File: src/rtl/parity_serial_tx.sv
// Serialiser for a byte plus parity: start, 8 data bits LSB-first, parity, stop.
// Each bit is held for CLKS_PER_BIT cycles; one word is accepted per frame in idle.
module parity_serial_tx #(
  parameter int unsigned CLKS_PER_BIT = 4,
  parameter bit          ODD_PARITY   = 1'b0
) (
  input  logic       clk,
  input  logic       rst,
  input  logic [7:0] din,
  input  logic       par_in,
  input  logic       din_valid,
  output logic       din_ready,
  output logic       tx,
  output logic       busy,
  output logic       frame_done
);

  typedef enum logic [2:0] {
    StIdle,
    StStart,
    StData,
    StParity,
    StStop
  } state_e;

  localparam logic [15:0] ClkMax = 16'(CLKS_PER_BIT - 1);

  state_e      state_q, state_d;
  logic [15:0] clk_cnt_q, clk_cnt_d;
  logic [2:0]  bit_cnt_q, bit_cnt_d;
  logic [7:0]  sh_q, sh_d;
  logic        par_q, par_d;
  logic        bit_end;

  assign bit_end = (clk_cnt_q == ClkMax);

  always_ff @(posedge clk) begin
    if (rst) begin
      state_q   <= StIdle;
      clk_cnt_q <= 16'd0;
      bit_cnt_q <= 3'd0;
      sh_q      <= 8'd0;
      par_q     <= 1'b0;
    end else begin
      state_q   <= state_d;
      clk_cnt_q <= clk_cnt_d;
      bit_cnt_q <= bit_cnt_d;
      sh_q      <= sh_d;
      par_q     <= par_d;
    end
  end

  always_comb begin
    state_d   = state_q;
    clk_cnt_d = clk_cnt_q;
    bit_cnt_d = bit_cnt_q;
    sh_d      = sh_q;
    par_d     = par_q;

    unique case (state_q)
      StIdle: begin
        clk_cnt_d = 16'd0;
        bit_cnt_d = 3'd0;
        // Handshake only here; din_valid elsewhere is ignored, nothing queued.
        if (din_valid) begin
          sh_d    = din;
          par_d   = par_in ^ ODD_PARITY;
          state_d = StStart;
        end
      end
      StStart: begin
        if (bit_end) begin
          clk_cnt_d = 16'd0;
          bit_cnt_d = 3'd0;
          state_d   = StData;
        end else begin
          clk_cnt_d = clk_cnt_q + 16'd1;
        end
      end
      StData: begin
        if (bit_end) begin
          clk_cnt_d = 16'd0;
          sh_d      = {1'b0, sh_q[7:1]};
          if (bit_cnt_q == 3'd7) begin
            bit_cnt_d = 3'd0;
            state_d   = StParity;
          end else begin
            bit_cnt_d = bit_cnt_q + 3'd1;
          end
        end else begin
          clk_cnt_d = clk_cnt_q + 16'd1;
        end
      end
      StParity: begin
        if (bit_end) begin
          clk_cnt_d = 16'd0;
          state_d   = StStop;
        end else begin
          clk_cnt_d = clk_cnt_q + 16'd1;
        end
      end
      StStop: begin
        if (bit_end) begin
          clk_cnt_d = 16'd0;
          state_d   = StIdle;
        end else begin
          clk_cnt_d = clk_cnt_q + 16'd1;
        end
      end
      default: begin
        state_d   = StIdle;
        clk_cnt_d = 16'd0;
        bit_cnt_d = 3'd0;
      end
    endcase
  end

  // Outputs decode registered state only, so no input reaches an output combinationally.
  always_comb begin
    tx         = 1'b1;
    busy       = 1'b1;
    din_ready  = 1'b0;
    frame_done = 1'b0;
    unique case (state_q)
      StIdle: begin
        busy      = 1'b0;
        din_ready = 1'b1;
      end
      StStart:  tx = 1'b0;
      StData:   tx = sh_q[0];
      StParity: tx = par_q;
      StStop:   frame_done = bit_end;
      default: begin
        busy      = 1'b0;
        din_ready = 1'b1;
      end
    endcase
  end

endmodule

File: config.mk
export PLATFORM = asap7
export DESIGN_NAME = parity_serial_tx
export DESIGN_NICKNAME = d
export VERILOG_FILES = /design/src/rtl/parity_serial_tx.sv
export SDC_FILE = /design/constraint.sdc
export NUM_CORES = 1
export LEC_CHECK = 0
export ABC_AREA = 0
export BUFFER_PORTS_ARGS = -buffer_cell BUFx2_ASAP7_75t_R
export CAP_MARGIN = 5
export CORE_MARGIN = 1
export CORE_UTILIZATION = 63
export CORNER = BC
export DETAILED_ROUTE_END_ITERATION = 10
export PLACE_DENSITY = 0.89
export SETUP_SLACK_MARGIN = 10.0
export SKIP_CTS_REPAIR_TIMING = 1
export SYNTH_ARGS = -nofsm -noshare
export SYNTH_HDL_FRONTEND = slang
export SYNTH_SLANG_ARGS = --single-unit
File: constraint.sdc
# times in ps, capacitances in fF
create_clock -name clk -period 390 [get_ports clk]
set_clock_uncertainty 15 [all_clocks]
set_input_delay 39 -clock clk [delete_from_list [all_inputs] [get_ports clk]]
set_output_delay 39 -clock clk [all_outputs]
set_load 3 [all_outputs]
==> results.md, run 1 <==
* Routed Antenna Nets at 0
* Setup violations, final at 0
* Unrepaired setup endpoints after global routing: false
* Layout Nets at roughly 210
* Fmax achieved at between 3000 and 4000 MHz
* Area Overhead vs Synth at 12.8%
* WS Path Type: register to register
* Final core utilization at 75.7%
* Wirelength, routed at approximately 370 um
* CTS Sinks at 31
* Synth Net Count at roughly 190
* Clock transition at path regs at 22 ps
* DR WL/cell at approximately 1.5 um
* # rows at 21
* HPWL after detailed placement at 270 um
* Setup TNS at 0 ps
* Headroom to the max-slew limit at roughly three quarters
* Post-synthesis cell type count at 26
* Worst setup SP type: register
* Commonest cells after routing, fill and taps aside: 31 x DFFHQNx1, 22 x BUFx2, 19 x NAND2x1, 16 x AND3x1, 15 x INVx1
* Share of layout cells above drive strength 1 at ~34%
* DRT iter0 DRCs at 24
* Max-Cap Viols at 0
* Worst Path Max Fanout at 6
* Die X at approximately 8 um
* Hold Path Class: input port to register
* Die area at around 64 um2
* Peak supply drop at roughly 3.3 mV
* Via/cell ratio at between 6 and 7
* GRT Util Overall at 7.61%
* R2R cell count at 5
* Avg Cell Area, Syn at about 0.13 um2
* CTS buffer count at 5
* Final min period at roughly 250 ps
* Final routed DRC violation total at 0
* Synth Warn # at 1
* Period utilisation layout at 64.9%
* Outcome: finished clean
* Commonest non-fill, non-tap cell in the layout: DFFHQNx1
* Grt ovf at 0
* GP Congestion at 0.479
* Critical path data arrival time at roughly 270 ps
* Core area at ~34 um2
* Synth top area share at about two fifths
* Ports at 16
* CTS tree: built
* Syn Inst Count at 180
* Cell taking the most area after synthesis: DFFHQNx1
* Largest net degree at the start of global routing at 17
* Leakage power at 0.0164 uW
* Antenna diode count at 0
* Required time worst endpoint at about 410 ps
* Clock latency on the worst-skew pair at around 37 ps
* Buffers on Ports at 15
* Die height at roughly 8 um
* Mapped Area at roughly 23 um2
* # H-tree levels at 2
* Clock root buffer: BUFx2
* First-pass GRT wire length at around 640 um
* CTS max path bufs at 2
* Initial Utilization at about two thirds
* Number of global-route vias before repair at about 1500
* Pwr Density at 10400 mW/mm2
* Top cells by area, synth: DFFHQNx1 40%, NAND2x1 7.4%, OA211x2 6.7%, AND3x1 6.2%, AND2x2 4.6%
* Final-report hold violation count at 0
* Tot Pwr at between 200 and 300 uW
* Flops & latches, synth at 31
* Vias at approximately 1500
* Final Slew Violations at 0
* Worst-Margin Slew at approximately 86 ps
* Initial DRT Pass Iterations at 4
* Cells on Worst Hold Path at 3
* Post-synthesis sequential area ratio at 40.0%
* Setup crit end kind: register
## logic make-up after synthesis
kind of cell	after synthesis	share of synthesized area [%]
and+or+nand+nor	92	38.0
AOI/OAI and AO/OA	32	15.0
xor gates and xnor gates	2	1.42
DFF	31	40.0
buffers and inverters	23	5.55
## Yosys cell counts
cell and count:
BUFx2 7, NAND2x1 19, NOR2x1 10, AND2x4 1
OR2x2 4, OAI21x1 2, AO21x1 10, OR4x2 1
AND5x1 2, BUFx3 1, AND3x1 16, AND4x2 1
DFFHQNx1 31, OR3x4 2, OA21x2 3, OR5x1 3
AND2x2 12, INVx1 15, OA211x2 13, AND4x1 5
AO32x1 3, OR4x1 1, OR2x4 3, OR3x1 12
XOR2x2 2, AOI21x1 1
## flip-flops by register name, summed over array words and instances (netlist names)
name	cells
sh_q	8
state_q	3
par_q	1
clk_cnt_q	16
bit_cnt_q	3
## path summary, 6_finish.rpt
kind	start	end	slack (ps)
worst max register to register	clk_cnt_q[0]$_SDFF_PP0_	clk_cnt_q[15]$_SDFF_PP0_	137
worst min register to register	clk_cnt_q[10]$_SDFF_PP0_	clk_cnt_q[10]$_SDFF_PP0_	34
worst min-delay path	rst	sh_q[7]$_SDFFE_PP0P_	6
worst max-delay path	clk_cnt_q[0]$_SDFF_PP0_	clk_cnt_q[15]$_SDFF_PP0_	137
## worst max-delay path, stage by stage (launching register included)
cell and delay [ps]:
DFFHQNx1 54, OR5x1 46, OR5x1 49, OR5x1 40, XOR2x2 27, AND2x4 13
## per-stage QoR
stage          cell area (um2)  instances  setup WS, ps  hold slack, ps
3_3_place_gp              24.3        229           139            32.1
2_1_floorplan             22.6        180           144            30.0
3_5_place_dp              24.3        229           135            32.5
4_1_cts                   25.4        237           137          -0.213
5_1_grt                   25.5        238           132            4.20
6_report                  25.5        238           137            5.78
## power breakdown
| part | internal, uW | switching (uW) | leakage, uW |
|---|---|---|---|
| sequential | 123 | 2.46 | 0.00507 |
| combinational | 12.6 | 12.0 | 0.0104 |
| clock | 71.6 | 42.6 | 0.000946 |
| total | 207 | 57.0 | 0.0164 |
## metal layers
layer	wire (um)	GRT usage (%)	share of wire, %
M5	15	2.99	4.1
M3	167	14.2	46
M6	0	0	0
M7	0	0	0
M4	29	3.55	7.9
M2	155	16.8	42
## cell type report
class | count | area [um2]
multi-input cells | 126 | 12.3
fillers | 180 | 8.19
repair buffers | 16 | 1.17
well taps | 42 | 1.22
inverters | 15 | 0.656
flip-flops and latches | 31 | 9.04
clock buffers | 8 | 1.11
Power figures use the tool's default switching activity.
==> run 2, diff against run 1 <==
--- a/config.mk
+++ b/config.mk
@@ -9,10 +9,10 @@
 export BUFFER_PORTS_ARGS = -buffer_cell BUFx2_ASAP7_75t_R
 export CAP_MARGIN = 5
 export CORE_MARGIN = 1
-export CORE_UTILIZATION = 63
+export CORE_UTILIZATION = 53
 export CORNER = BC
 export DETAILED_ROUTE_END_ITERATION = 10
-export PLACE_DENSITY = 0.89
+export PLACE_DENSITY = 0.81
 export SETUP_SLACK_MARGIN = 10.0
 export SKIP_CTS_REPAIR_TIMING = 1
 export SYNTH_ARGS = -nofsm -noshare
==> constraint.sdc (replaced) <==
# times in ps, capacitances in fF
create_clock -name clk -period 230 [get_ports clk]
set_clock_uncertainty 15 [all_clocks]
set_input_delay 23 -clock clk [delete_from_list [all_inputs] [get_ports clk]]
set_output_delay 23 -clock clk [all_outputs]
set_load 3 [all_outputs]
==> run 2 against run 1 <==
Hold slack got worse by 3.2 ps. Total power up 51%. Register-to-register slack worse by 120 ps. Clock power rose by 22%. Core utilization down 7.1 points. Final cell count increased by 12%. Sequential share of layout area decreased by 2.5 points.
==> results.md, run 2 (synthesis gave the netlist of run 1 again) <==
* Final routed DRC violation total at 0 (unchanged)
* Outcome: finished clean
* Grt ovf at 0 (unchanged)
* Leakage power at 0.0192 uW (+17%)
* Routed Antenna Nets at 0 (unchanged)
* WS Path Type: register to output pin
* Ports at 16 (unchanged)
* Worst setup SP type: register
* Final min period at roughly 220 ps
* Final-report hold violation count at 0 (unchanged)
* Peak supply drop at 5.40 mV (+65%)
* Slowest stage delay, CP at 41 ps (-13 ps)
* CP top delay family: simple AND/OR/NAND/NOR gates
* # fillers at 208 (+16%)
* Initial Utilization at 56.1% (-11 points)
* Worst Path Max Fanout at 4 (-2)
* Number of global-route vias before repair at 1688 (+9.0%)
* Largest net degree at the start of global routing at 17 (unchanged)
* CTS max path bufs at 2 (unchanged)
* Critical path buffers and inverters at 2 (+2)
* Area Overhead vs Synth at 22.1%
* Final Slew Violations at 0 (unchanged)
* Dpl cells at 251 (+9.6%)
* Hold slack at 2.58 ps (-3.21 ps)
* Wirelength, routed at 404 um (+10%)
* Period utilisation layout at 94.2%
* Antenna diode count at 0 (unchanged)
* Critical path data arrival time at 179 ps (-90 ps)
* Setup crit end kind: output pin
* Setup violations, final at 0 (unchanged)
* CTS tree: built
* Buffers on Ports at 15 (unchanged)
* Layout Nets at 231 (+12%)
* DRT iter0 DRCs at 30 (+25%)
* # rows at 23 (+9.5%)
* Clock transition at path regs at 22 ps (about the same)
* Die X at 8.53 um (+6.8%)
* Final non-filler cell total at 266 (+12%)
* Clock root buffer: BUFx2
* Required time worst endpoint at 192 ps (-213 ps)
* CTS Sinks at 31 (unchanged)
* Die height at 8.53 um (+6.8%)
* Vias at 1705 (+11%)
* Fmax achieved at around 4600 MHz
* Worst-Margin Slew at 37.5 ps (-48.3 ps)
* # H-tree levels at 2 (unchanged)
* CTS buffer count at 5 (unchanged)
* Commonest cells after routing, fill and taps aside: 28 x DFFHQNx1, 25 x BUFx2, 22 x BUFx3, 18 x NAND2x1, 16 x AND3x1
* Pwr Density at 14500 mW/mm2 (+39%)
* Unrepaired setup endpoints after global routing: true
* Worst-path cell chain: BUFx3 -> AND4x1 -> AND5x2 -> NAND2x2 -> NOR2x1 -> BUFx3
* First-pass GRT wire length at 673 um (+5.0%)
* Share of layout cells above drive strength 1 at 43.2% (+9.5 points)
* Biggest regs: clk_cnt_q x16, sh_q x8
* Hold Path Class: input port to register
* HPWL after detailed placement at 305 um (+13%)
* DR WL/cell at 1.52 um (-1.5%)
* Setup TNS at 0 ps (unchanged)
* Die area at 72.7 um2 (+14%)
* Clock latency on the worst-skew pair at 38 ps (about the same)
* Via/cell ratio at 6.41 (-0.29%)
* GP Congestion at 0.509 (+6.2%)
* GRT Util Overall at 7.34% (-0.28 points)
* Max FFs per register at 16 (unchanged)
* Commonest non-fill, non-tap cell in the layout: DFFHQNx1
* R2R cell count at 5 (unchanged)
* Core area at 40.2 um2 (+19%)
* Initial DRT Pass Iterations at 2 (-2)
* Headroom to the max-slew limit at 88.3% (+15 points)
* Largest reg by FF count: clk_cnt_q
* Cells on Worst Hold Path at 3 (unchanged)
* Max-Cap Viols at 0 (unchanged)
* Cell mode on critical path: BUFx3
* Critical path depth in cells at 6 (+1)
* Slowest CP cell: DFFHQNx1
-- run 2: worst paths after layout --
check	start	end	slack [ps]
setup reg to reg	clk_cnt_q[6]$_SDFF_PP0_	clk_cnt_q[15]$_SDFF_PP0_	14
setup / recovery	clk_cnt_q[4]$_SDFF_PP0_	frame_done	13
hold reg to reg	clk_cnt_q[14]$_SDFF_PP0_	clk_cnt_q[14]$_SDFF_PP0_	33
hold / removal	din[5]	sh_q[5]$_SDFFE_PP0P_	3
-- run 2: worst register-to-register path: stages, from the launching register on --
cell	delay, ps
DFFHQNx1	46
OR3x1	26
OR5x1	46
OR5x1	38
XOR2x2	27
AND2x4	13
-- run 2: final cells by class --
cell class	instances	area (um2)	share of cell area [%]
clock buffers	8	0.744	2.70
flip-flops and latches	31	9.08	32.9
repair buffers	40	3.24	11.7
well taps	46	1.34	4.86
inverters	15	0.656	2.38
multi-input cells	126	12.5	45.4
-- run 2: through the flow --
step           worst slack, ps  total power [uW]  utilization, %  cell area [um2]
2_1_floorplan            -12.5               255               -             22.6
3_3_place_gp              7.66               265            64.6             26.0
3_5_place_dp              4.39               266            64.6             26.0
4_1_cts                 -0.791               397            66.5             26.8
5_1_grt                   7.36               406            68.6             27.6
6_report                  13.4               399            68.6             27.6
-- run 2: power by group --
group	total [uW]	internal (uW)	leakage, uW	switching [uW]
clock network	139	69.4	0.000533	69.8
logic	46.9	25.0	0.0135	21.9
registers	213	209	0.00520	3.54
-- run 2: layer usage --
metal | track usage (%) | wire [um] | share of wire [%] | vias to the layer above
M7 | 0 | 0 | 0 | -
M6 | 0 | 0 | 0 | 0
M5 | 2.54 | 20 | 5.0 | 0
M4 | 2.60 | 28 | 6.9 | 17
M3 | 16.3 | 217 | 54 | 89
M2 | 14.1 | 137 | 34 | 893
M1 | - | - | - | 706
==> run 3, diff against run 2 <==
--- a/config.mk
+++ b/config.mk
@@ -15,6 +15,7 @@
 export PLACE_DENSITY = 0.81
 export SETUP_SLACK_MARGIN = 10.0
 export SKIP_CTS_REPAIR_TIMING = 1
+export SLEW_MARGIN = 20
 export SYNTH_ARGS = -nofsm -noshare
 export SYNTH_HDL_FRONTEND = slang
 export SYNTH_SLANG_ARGS = --single-unit
==> constraint.sdc (replaced) <==
# times in ps, capacitances in fF
create_clock -name clk -period 180 [get_ports clk]
set_clock_uncertainty 15 [all_clocks]
set_input_delay 18 -clock clk [delete_from_list [all_inputs] [get_ports clk]]
set_output_delay 18 -clock clk [all_outputs]
set_load 3 [all_outputs]
==> run 3 against run 2 <==
The run now ends with negative setup slack unresolved. First-iteration DRC count decreased by 37%. Die area unchanged. Routed wire length rose by 20%. Register-to-register slack lost 54 ps. Clock power grew 35%. Final area is 17% higher. Non-clock buffer count grew 34. Critical endpoint unchanged. Global-route usage rose by 0.42 points. Critical path depth rose by 1. Sequential cell count unchanged.
==> results.md, run 3 (synthesis gave the netlist of run 1 again) <==
* Clock transition at path regs at 23 ps (+2 ps)
* WS Path Type: register to output pin
* R2R cell count at 6 (+1)
* Area Overhead vs Synth at 43.1%
* Comb power frac at 15.6% (+3.8 points)
* DRT iter0 DRCs at 19 (-37%)
* Commonest non-fill, non-tap cell in the layout: BUFx3
* Worst setup SP type: register
* Initial DRT Pass Iterations at 2 (unchanged)
* Fmax achieved at roughly 4400 MHz
* Final core utilization at 80.3% (+12 points)
* Initial Utilization at 56.1% (unchanged)
* HPWL after detailed placement at 328 um (+7.7%)
* Worst Path Max Fanout at 3 (-1)
* Critical path data arrival time at 192 ps (+13 ps)
* Largest net degree at the start of global routing at 17 (unchanged)
* CTS buffer count at 5 (unchanged)
* Final-report hold violation count at 0 (unchanged)
* Worst-Margin Slew at 30.1 ps (-7.42 ps)
* Routed Antenna Nets at 0 (unchanged)
* Required time worst endpoint at 147 ps (-45 ps)
* Setup violations, final at 34 (+34)
* # rows at 23 (unchanged)
* Failing checks: negative setup slack
* Biggest regs: clk_cnt_q x16, sh_q x8
* Vias at 1913 (+12%)
* CTS Sinks at 31 (unchanged)
* Final Slew Violations at 0 (unchanged)
* DR WL M4 at 33 um (+18%)
* Switching Share at 25.1% (+1.2 points)
* Grt ovf at 0 (unchanged)
* Outcome: finished with violations
* Die X at 8.53 um (unchanged)
* Number of global-route vias before repair at 1735 (+2.8%)
* GRT Util Overall at 7.75% (+0.42 points)
* Leakage power at 0.0260 uW (+35%)
* Placed Area at 28.4 um2 (+9.1%)
* First-pass GRT wire length at 694 um (+3.1%)
* # H-tree levels at 2 (unchanged)
* Hold Path Class: input port to register
* WL M2 at 171 um (+25%)
* Clock root buffer: BUFx2
* Core area at 40.2 um2 (unchanged)
* Max FFs per register at 16 (unchanged)
* Setup crit end kind: output pin
* Layout Nets at 266 (+15%)
* Peak supply drop at 6.56 mV (+22%)
* Final worst setup slack at -44.7 ps (-58.1 ps)
* Wirelength, routed at 485 um (+20%)
* Final Cell Area at 32.3 um2 (+17%)
* Unrepaired setup endpoints after global routing: true
* Sw Pwr at 136 uW (+43%)
* Die height at 8.53 um (unchanged)
* # fillers at 193 (-7.2%)
* Headroom to the max-slew limit at 90.6% (+2.3 points)
* Die area at 72.7 um2 (unchanged)
* Cells on Worst Hold Path at 4 (+1)
* CTS tree: built
* Setup TNS at -701 ps (-701 ps)
* Ports at 16 (unchanged)
* Share of layout cells above drive strength 1 at 54.5% (+11 points)
* Final min period at around 220 ps
* Via/cell ratio at 6.36 (-0.85%)
* Clock latency on the worst-skew pair at 37 ps (about the same)
* Pwr Density at 16800 mW/mm2 (+16%)
* Sequential fraction of design power at 49.9% (-3.4 points)
* DR WL/cell at 1.61 um (+6.1%)
* Largest reg by FF count: clk_cnt_q
* Antenna diode count at 0 (unchanged)
* Period utilisation layout at 125%
* M3 WL at 267 um (+23%)
* Final routed DRC violation total at 0 (unchanged)
* Clock Power Share at 34.5% (-0.4 points)
* Buffers on Ports at 15 (unchanged)
* Dpl cells at 268 (+6.8%)
* GP Congestion at 0.512 (+0.63%)
* Tot Pwr at 544 uW (+36%)
* Final non-filler cell total at 301 (+13%)
* Int Pwr at 407 uW (+34%)
* CTS max path bufs at 2 (unchanged)
* Commonest cells after routing, fill and taps aside: 37 x BUFx3, 29 x DFFHQNx1, 29 x BUFx2, 15 x AND3x1
* Max-Cap Viols at 0 (unchanged)
## run 3: cell count changes in the layout (fill, tap and decap cells not counted), sizes merged
cell / delta
BUF: +33
AND3: +1
INV: +1
## run 3: metal layers
layer / share of wire (%) / global-route usage [%] / vias to the layer above
M1: - / - / 778
M2: 35 / 14.8 / 1025
M3: 55 / 17.4 / 92
M4: 6.8 / 2.72 / 18
M5: 2.5 / 2.60 / 0
M6: 0 / 0 / 0
M7: 0 / 0 / -
## run 3: area by class of cell
type,count,area [um2],share of cell area [%]
Multi-Input combinational cell,127,13.5,41.8
Clock buffer,7,0.714,2.21
Timing Repair Buffer,74,6.88,21.3
Inverter,15,0.729,2.26
Tap cell,46,1.34,4.15
Sequential cell,31,9.07,28.1
Clock inverter,1,0.0729,0.226
## run 3: path summary, 6_finish.rpt
path | startpoint | end | slack, ps
worst max-delay path | clk_cnt_q[4]$_SDFF_PP0_ | frame_done | -45
worst min-delay path | din[7] | sh_q[7]$_SDFFE_PP0P_ | 3
worst max register to register | clk_cnt_q[4]$_SDFF_PP0_ | clk_cnt_q[13]$_SDFF_PP0_ | -40
worst min register to register | sh_q[7]$_SDFFE_PP0P_ | sh_q[7]$_SDFFE_PP0P_ | 36
## run 3: power by group through the flow
| stage | Clock, uW | Sequential (uW) | Combinational (uW) |
|---|---|---|---|
| final | 188 | 271 | 84.8 |
| after global routing | 195 | 272 | 87.4 |
| after CTS | 187 | 271 | 64.6 |
| after detailed placement | 0 | 282 | 64.5 |
| after global placement | 0 | 281 | 63.3 |
| after floorplan | 0 | 281 | 49.4 |
## run 3: metrics by stage
| stage | worst slack (ps) | hold WS (ps) |
|---|---|---|
| 5_1_grt | -50.4 | 1.39 |
| 3_5_place_dp | -41.9 | 20.9 |
| 3_3_place_gp | -38.5 | 21.3 |
| 2_1_floorplan | -62.3 | 9.02 |
| 4_1_cts | -56.2 | -22.0 |
| 6_report | -44.7 | 3.19 |
## run 3: worst max-delay path, cell delays in order (launching register included)
cell      delay, ps
DFFHQNx1         42
BUFx3            16
AND4x1           24
AND5x2           27
BUFx6f           15
NAND2x2           6
NOR2x1            8
BUFx3            15
